### src/rtl/cdb_fair_arbiter.sv
// cdb_fair_arbiter: shares N CDB ports among NUM_REQ requesters with urgent-first, rotating-priority selection.
// Optional perf counters are built only when CDB_ARB_PERF_EN is defined.
module cdb_fair_arbiter #(
   parameter int NUM_REQ      = 6,
   parameter int N            = 3,
   parameter int STARVE_LIMIT = 4,
   parameter int ROTATE       = 1
) (
   input  logic                      clock,
   input  logic                      reset,
   input  logic [NUM_REQ-1:0]        req,
   output logic [NUM_REQ-1:0]        gnt,
   output logic [N-1:0][NUM_REQ-1:0] gnt_bus,
   output logic [NUM_REQ-1:0]        urgent,
   output logic [31:0]               perf_grants,
   output logic [31:0]               perf_starve
);
   localparam int AW = $clog2(STARVE_LIMIT + 1);
   localparam int PW = $clog2(NUM_REQ);
   logic [AW-1:0]             age [NUM_REQ];
   logic [PW-1:0]             rr_ptr, rr_nxt;
   logic [N-1:0][NUM_REQ-1:0] port;
   int                        cnt, start, idx;
   always_comb begin
      urgent = '0;
      port   = '0;
      gnt    = '0;
      rr_nxt = rr_ptr;
      cnt    = 0;
      idx    = 0;
      start  = ROTATE != 0 ? int'(rr_ptr) : 0;
      for (int i = 0; i < NUM_REQ; i++)
         urgent[i] = !reset && req[i] && age[i] == AW'(STARVE_LIMIT);
      for (int i = 0; i < NUM_REQ; i++)
         if (urgent[i] && cnt < N) begin
            for (int k = 0; k < N; k++)
               if (cnt == k) port[k][i] = 1'b1;
            cnt = cnt + 1;
         end
      // second pass walks from the pointer; only one i matches each position j
      for (int j = 0; j < NUM_REQ; j++) begin
         idx = (start + j) % NUM_REQ;
         for (int i = 0; i < NUM_REQ; i++)
            if (i == idx && !reset && req[i] && !urgent[i] && cnt < N) begin
               for (int k = 0; k < N; k++)
                  if (cnt == k) port[k][i] = 1'b1;
               rr_nxt = PW'((i + 1) % NUM_REQ);
               cnt = cnt + 1;
            end
      end
      for (int k = 0; k < N; k++)
         gnt = gnt | port[k];
   end
   always_ff @(posedge clock) begin
      if (reset) begin
         for (int i = 0; i < NUM_REQ; i++)
            age[i] <= '0;
         rr_ptr  <= '0;
         gnt_bus <= '0;
      end else begin
         for (int i = 0; i < NUM_REQ; i++)
            age[i] <= (req[i] && !gnt[i]) ? (age[i] == AW'(STARVE_LIMIT) ? age[i] : age[i] + 1'b1) : '0;
         rr_ptr  <= rr_nxt;
         gnt_bus <= port;
      end
   end
`ifdef CDB_ARB_PERF_EN
   always_ff @(posedge clock) begin
      if (reset) begin
         perf_grants <= '0;
         perf_starve <= '0;
      end else begin
         perf_grants <= perf_grants + 32'($countones(gnt));
         perf_starve <= perf_starve + {31'b0, |urgent};
      end
   end
`else
   assign perf_grants = '0;
   assign perf_starve = '0;
`endif
endmodule

### config.mk
export PLATFORM = ihp-sg13g2
export DESIGN_NAME = cdb_fair_arbiter
export DESIGN_NICKNAME = d
export VERILOG_FILES = /design/src/rtl/cdb_fair_arbiter.sv
export SDC_FILE = /design/constraint.sdc
export NUM_CORES = 1
export LEC_CHECK = 0
export BUFFER_PORTS_ARGS = -buffer_cell sg13g2_buf_1
export CAP_MARGIN = 10
export CORE_ASPECT_RATIO = 1.4
export CORE_UTILIZATION = 61
export CTS_BUF_LIST = sg13g2_buf_16
export DETAILED_ROUTE_END_ITERATION = 10
export PLACE_DENSITY_LB_ADDON = 0.05
export SLEW_MARGIN = 20
export SYNTH_ARGS = -nofsm -noshare
export SYNTH_HDL_FRONTEND = slang
export SYNTH_SLANG_ARGS = --single-unit
### constraint.sdc
create_clock -name clock -period 3.8 [get_ports clock]
set_input_delay 0 -clock clock [delete_from_list [all_inputs] [get_ports clock]]
set_output_delay 0 -clock clock [all_outputs]
set_load 0.02 [all_outputs]
==> flow_metrics.py, run 1 <==
metrics = {
    "run_status": {
        "status": "finished, final reports clean",
    },
    "cts": {
        "insertion_delay_ns": 0.16,
        "cts.sinks": 39,
        "cts_hold_buf": 0,
        "cts_tree": "built",
        "cts_root_buf": "buf_16",
        "cts.path.max_buffers": 2,
        "clk_pin_slew_ns": 0.02,
        "ctsHtreeMaxLevel": 3,
        "numCtsBuffers": 9,
    },
    "timing": {
        "finalCritPeriodShare": 0.9729,
        "rsz0062_at_grt": "true",
        "tightestPinTransition_ns": 0.3911,
        "setup_violations": 0,
        "worst_hold_slack_ns": 0.08791,
        "final.min_clock_period_ns": 3.697,
        "hold_violations": 0,
        "fmax_mhz": 270.5,
        "relSlewSlack": 0.8440,
        "fin_skew_ns": 0.003524,
        "drv_fanout": 0,
        "slew_violations": 0,
    },
    "critical_path": {
        "cp.arrival_ns": 3.70,
        "crit_type": "reg -> out",
        "setup.worst_path.end_class": "primary output",
        "reg2reg_from": "age[1][2]$_SDFFE_PP0N_",
        "crit_fanout": 8,
        "cp.required_ns": 3.80,
        "start_kind": "flip-flop",
        "cp-startpoint": "age[1][2]$_SDFFE_PP0N_",
    },
    "place": {
        "globalplace.congestion": 0.6578,
        "placed_cells": 1071,
        "hpwl_um": 25910,
        "portBuffers": 37,
    },
    "global_route": {
        "antenna_found_initial": 0,
        "grt_overflow_total": 0,
        "grt_usage": 0.1425,
        "grt_pass1_wl_um": 46450,
        "grt_max_degree": 9,
        "grt_pass1_vias": 7018,
    },
    "cells_and_area": {
        "area_growth_pct": 15.50,
        "final_cells": 1149,
        "finish.net_count": 1158,
        "antenna_cells": 0,
        "final_core_util": 0.7232,
        "layout-drive-gt1-share": 0.1018,
    },
    "power_and_ir_drop": {
        "ir_worst_vdd_mv": 6.575,
        "finalPower_mw": 3.615,
        "p_per_area_mw_per_mm2": 285.9,
        "p_leak_nw": 362.5,
    },
    "logic_synthesis": {
        "synth_ff_type": "dfrbpq_1",
        "syn-instance-count": 967,
        "syn_area_per_cell_um2": 11.32,
        "post-synth-top-area-fraction": 0.1745,
        "ys_types": 42,
        "synth_largest_area_cell": "dfrbpq_1",
        "syn_area_mm2": 0.01095,
        "synth_warnings": 1,
        "ys_ff_latch": 39,
        "synth.area.top_cells": "dfrbpq_1 17%, nand2_1 8.3%, nor2_1 7.5%, o21ai_1 7.0%, buf_1 6.4%",
        "synth_seq_area_share": 0.1745,
    },
    "floorplan": {
        "start_util": 0.6262,
        "ios": 102,
        "die_area_mm2": 0.02868,
        "placementRows": 41,
        "nWellTaps": 0,
        "fp.dieW_um": 148.2,
        "die_y_um": 193.5,
        "core_area_mm2": 0.01748,
    },
    "route": {
        "ant_nets": 0,
        "drc": 0,
        "viasPerCell": 6.930,
        "dr_total_vias": 7962,
        "wirelength_um": 32260,
        "dr.pass1.iters": 5,
        "drtIter0Drc": 1004,
        "drt-wirelength-per-cell_um": 28.07,
    },
    "worst_hold_path": {
        "hold_start": "req[3]",
        "hold_path.class": "in -> reg",
    },
    "job": {
        "drv_cap": 0,
    },
}
-- final timing paths --
| kind | endpoint | slack [ns] | cells after the start |
|---|---|---|---|
| worst min register to register | age[5][0]$_SDFFE_PP0N_ | 0.32 | 1 |
| worst max-delay path | gnt[1] | 0.10 | 25 |
| worst max register to register | age[1][2]$_SDFFE_PP0N_ | 0.11 | 26 |
| worst min-delay path | age[3][0]$_SDFFE_PP0N_ | 0.09 | 3 |
-- through the flow --
stage | setup slack, ns | instance area, um2 | setup TNS (ns)
3_3_place_gp | 0.02517 | 11420 | 0
2_1_floorplan | 0.1935 | 11680 | 0
4_1_cts | -0.005366 | 11960 | -0.005366
5_1_grt | -0.09895 | 12640 | -1.727
6_report | 0.1031 | 12640 | 0
3_5_place_dp | -0.1019 | 11420 | -1.157
-- worst max-delay path, stage by stage, from the launching register on --
cell and delay, ns:
dfrbpq_2 0.19, nor2b_2 0.14, nand3_1 0.11, buf_4 0.11, xnor2_1 0.11, a22oi_1 0.14
o21ai_1 0.15, buf_2 0.12, o21ai_1 0.14, nand3_1 0.16, buf_1 0.11, mux2_2 0.20
a221oi_1 0.10, buf_2 0.14, buf_1 0.09, o21ai_1 0.12, nand3_1 0.15, buf_2 0.12
nor2_1 0.08, and4_1 0.19, nor3_2 0.07, mux2_2 0.19, mux2_1 0.20, o21ai_1 0.17
nand3b_1 0.13, buf_2 0.11
-- power breakdown --
group / total (mW) / internal (mW) / switching [mW]
clock: 0.470 / 0.344 / 0.126
sequential: 0.718 / 0.685 / 0.0336
combinational: 2.43 / 0.927 / 1.50
total: 3.62 / 1.96 / 1.66
-- area by class of cell --
class,count,area (um2)
inverters,20,152.4
clock inverters,1,5.443
tie cells,103,747.5
clock buffers,9,408.2
multi-input cells,769,7755
fillers,915,4839
repair buffers,208,1658
flip-flops and latches,39,1916
-- timing repair --
item                       in CTS  in global routing
cloned                          0                  0
setup buffers                  11                 57
gates resized for setup         5                 50
pin swaps                       9                 57
setup endpoints to repair      29                 40
-- registers in the layout, indices dropped and copies added, names as in the netlist --
name and count:
age 18, gnt_bus 18, rr_ptr 3
-- cell usage after synthesis (2+ instances only) --
cell,number
or3_1,9
mux2_1,9
nor2_2,8
inv_8,2
buf_4,16
nand3_1,55
and4_1,4
inv_4,2
xnor2_1,30
inv_2,2
and2_1,22
xor2_1,9
a21oi_2,6
nor2b_2,4
inv_1,14
nand2_1,125
nor2b_1,9
nor4_2,5
or4_1,5
nor2_1,113
buf_1,97
buf_2,15
or2_1,12
o21ai_1,84
a21oi_1,51
nor3_2,7
a21o_1,31
a22oi_1,14
dfrbpq_1,39
nand2_2,6
buf_8,9
nand2b_1,23
nor4_1,13
a221oi_1,38
and3_1,4
nor3_1,37
nand3b_1,11
nand4_1,23
-- cells in the final DEF, fill, tap and decap left out, types with 7 or more instances in the layout --
cell      instances
nand2_2           9
nand3_1          55
buf_1           176
nand2_1         122
buf_2            22
inv_1            15
a21oi_2           9
nor2_2            9
nor2b_1           8
and2_1           21
tiehi            39
xor2_1            9
a221oi_1         38
a21o_1           29
nor4_1            7
nand2b_1         21
a22oi_1          14
nor4_2           11
nor3_1           31
dfrbpq_1         36
nand3b_1         11
xnor2_1          30
a21oi_1          48
nand4_1          23
or3_1             8
nor3_2           13
or2_1            12
buf_16            9
tielo            64
nor2_1          112
o21ai_1          84
-- routing by layer --
layer | routed length, um | vias to the layer above | track usage
Metal2 | 14510 | 3622 | 0.3750
Metal5 | 25 | - | 0
Metal1 | - | 3608 | -
Metal3 | 12410 | 721 | 0.1884
Metal4 | 5315 | 11 | 0.03301
-- cells by family (layout without fill, tap and decap cells) --
group | count (synthesis) | after routing | share of synthesized area
and+or+nand+nor | 496 | 496 | 0.4046
AOI/OAI and AO/OA | 224 | 224 | 0.2201
buffers and inverters | 157 | 238 | 0.1310
xor gates and xnor gates | 39 | 39 | 0.05172
DFF | 39 | 39 | 0.1745
muxes | 10 | 10 | 0.01674
other | 2 | 103 | 0.001326
(Power assumes the default switching activity.)
==> run 2, diff against run 1 <==
Settings changed: GPL_TIMING_DRIVEN from default to 0, PLACE_DENSITY from default to 0.85, PLACE_DENSITY_LB_ADDON 0.05 to default.
==> flow_metrics.py, run 2 (synthesis gave the netlist of run 1 again) <==
metrics = {
    "timing": {
        "hold_violations": 0,
        "worst_hold_slack_ns": 0.1159,
        "tightestPinTransition_ns": 0.4229,
        "finalCritPeriodShare": 1.134,
        "final.min_clock_period_ns": 4.309,
        "fmax_mhz": 232.1,
        "rsz0062_at_grt": "true",
        "drv_fanout": 0,
        "setup_violations": 40,
        "fin_skew_ns": 0.003883,
        "relSlewSlack": 0.8313,
        "slew_violations": 0,
        "timing.final.ws_setup_ns": -0.5090,
    },
    "floorplan": {
        "die_y_um": 193.5,
        "die_area_mm2": 0.02868,
        "core_area_mm2": 0.01748,
        "ios": 102,
        "nWellTaps": 0,
        "placementRows": 41,
        "start_util": 0.6262,
        "fp.dieW_um": 148.2,
    },
    "critical_path": {
        "r2r_end": "age[4][0]$_SDFFE_PP0N_",
        "ff2ff_setup_slack_ns": -0.51,
        "reg2reg_from": "age[0][2]$_SDFFE_PP0N_",
        "setup.worst_path.end_class": "flip-flop",
        "critPathSlowestCell": "a221oi_1",
        "slowest_delay_ns": 0.23,
        "crit_type": "reg -> reg",
        "reg2regPathDepth": 32,
        "crit_fanout": 8,
        "cp.required_ns": 3.83,
        "cp.arrival_ns": 4.34,
        "start_kind": "flip-flop",
    },
    "cells_and_area": {
        "final_common_cell": "buf_1",
        "reg_top3": "age: 18 flops, gnt_bus: 18 flops, rr_ptr: 3 flops",
        "regArea_mm2": 0.001918,
        "layout-drive-gt1-share": 0.1544,
        "final_cells": 1308,
        "multiInputGateArea_mm2": 0.007862,
        "area_growth_pct": 34.01,
        "antenna_cells": 0,
        "finish.net_count": 1317,
        "final_area_mm2": 0.01467,
        "fillers": 619,
        "final_core_util": 0.8391,
        "final_cell_mix": "271 x buf_1, 115 x nand2_1, 109 x nor2_1",
    },
    "global_route": {
        "grt_max_degree": 9,
        "grt_overflow_total": 0,
        "grt_pass1_wl_um": 55040,
        "grt_pass1_vias": 7951,
        "antenna_found_initial": 0,
        "grt_usage": 0.1696,
    },
    "route": {
        "dr_total_vias": 9482,
        "drt-wirelength-per-cell_um": 32.25,
        "drc": 0,
        "dr.pass1.iters": 7,
        "routed.top_layer": "Metal5",
        "wirelength_um": 42190,
        "ant_nets": 0,
        "viasPerCell": 7.249,
        "metal3_length_um": 14610,
        "metal2Wirelength_um": 17280,
        "wl_metal4_um": 9765,
        "drtIter0Drc": 1394,
    },
    "place": {
        "hpwl_um": 24670,
        "portBuffers": 36,
        "globalplace.congestion": 0.6393,
        "detailed_place.area_mm2": 0.01217,
        "placed_cells": 1136,
    },
    "power_and_ir_drop": {
        "finalPower_mw": 4.428,
        "p_leak_nw": 307.2,
        "ir_worst_vdd_mv": 9.185,
        "p_per_area_mw_per_mm2": 301.8,
    },
    "cts": {
        "cts.path.max_buffers": 2,
        "clk_pin_slew_ns": 0.02,
        "cts_hold_buf": 0,
        "insertion_delay_ns": 0.16,
        "cts_tree": "built",
        "ctsHtreeMaxLevel": 3,
        "numCtsBuffers": 9,
        "cts.sinks": 39,
        "cts_root_buf": "buf_16",
    },
    "run_status": {
        "status": "complete, but fails checks",
        "failed_checks": "setup timing",
    },
    "worst_hold_path": {
        "hold_path.class": "in -> reg",
        "hold_path_depth": 3,
        "hold_start": "req[3]",
        "hold_end": "age[3][0]$_SDFFE_PP0N_",
    },
    "job": {
        "drv_cap": 0,
    },
}
[run 2: power breakdown]
group | switching (mW) | internal (mW) | total, mW
sequential | 0.0438 | 0.685 | 0.729
combinational | 1.84 | 1.37 | 3.21
clock | 0.148 | 0.344 | 0.493
total | 2.03 | 2.40 | 4.43
[run 2: worst max-delay path by stage]
stage                                   to              startpoint  slack (ns)  cells past startpoint
floorplan           age[5][0]$_SDFFE_PP0N_  age[1][2]$_SDFFE_PP0N_        0.19                     27
global placement    age[5][0]$_SDFFE_PP0N_  age[0][2]$_SDFFE_PP0N_       -0.24                     25
detailed placement  age[5][0]$_SDFFE_PP0N_  age[0][2]$_SDFFE_PP0N_       -1.26                     34
CTS                                 gnt[4]  age[2][2]$_SDFFE_PP0N_       -0.12                     32
global route        age[4][0]$_SDFFE_PP0N_  age[2][0]$_SDFFE_PP0N_       -0.65                     30
finish              age[4][0]$_SDFFE_PP0N_  age[0][2]$_SDFFE_PP0N_       -0.51                     32
[run 2: what timing repair did]
item                       CTS  global route
pin swaps                   71            69
hold endpoints to repair     0             0
resized for setup           94            71
setup buffers              130            67
setup endpoints to repair   45            45
[run 2: through the flow]
step                TNS [ns]  setup slack, ns
floorplan                  0           0.1935
global placement      -4.688          -0.2434
detailed placement    -45.59           -1.264
CTS                   -1.370          -0.1229
global route          -19.38          -0.6517
finish                -12.87          -0.5090
[run 2: final cells by class]
type	instances	share of cell area
buffer	126	0.08077
clock buffer	9	0.02783
clock inverter	1	0.0003711
inverter	20	0.01064
multi-input combinational	769	0.5359
sequential	39	0.1307
tie	103	0.05096
timing repair buffer	241	0.1628
[run 2: metal layers]
metal / global-route usage / vias up
Metal5: 0 / -
Metal1: - / 3924
Metal4: 0.04363 / 97
Metal2: 0.4568 / 4232
Metal3: 0.2129 / 1229
[run 2: critical path: cells and delay by family (launching register included)]
| family | cells | cell delay, ns |
|---|---|---|
| multiplexers | 1 | 0.20 |
| buffers and inverters | 14 | 1.45 |
| flip-flops | 1 | 0.19 |
| AO/OA/AOI/OAI | 6 | 0.88 |
| XOR/XNOR | 2 | 0.23 |
| AND/OR/NAND/NOR | 9 | 1.21 |
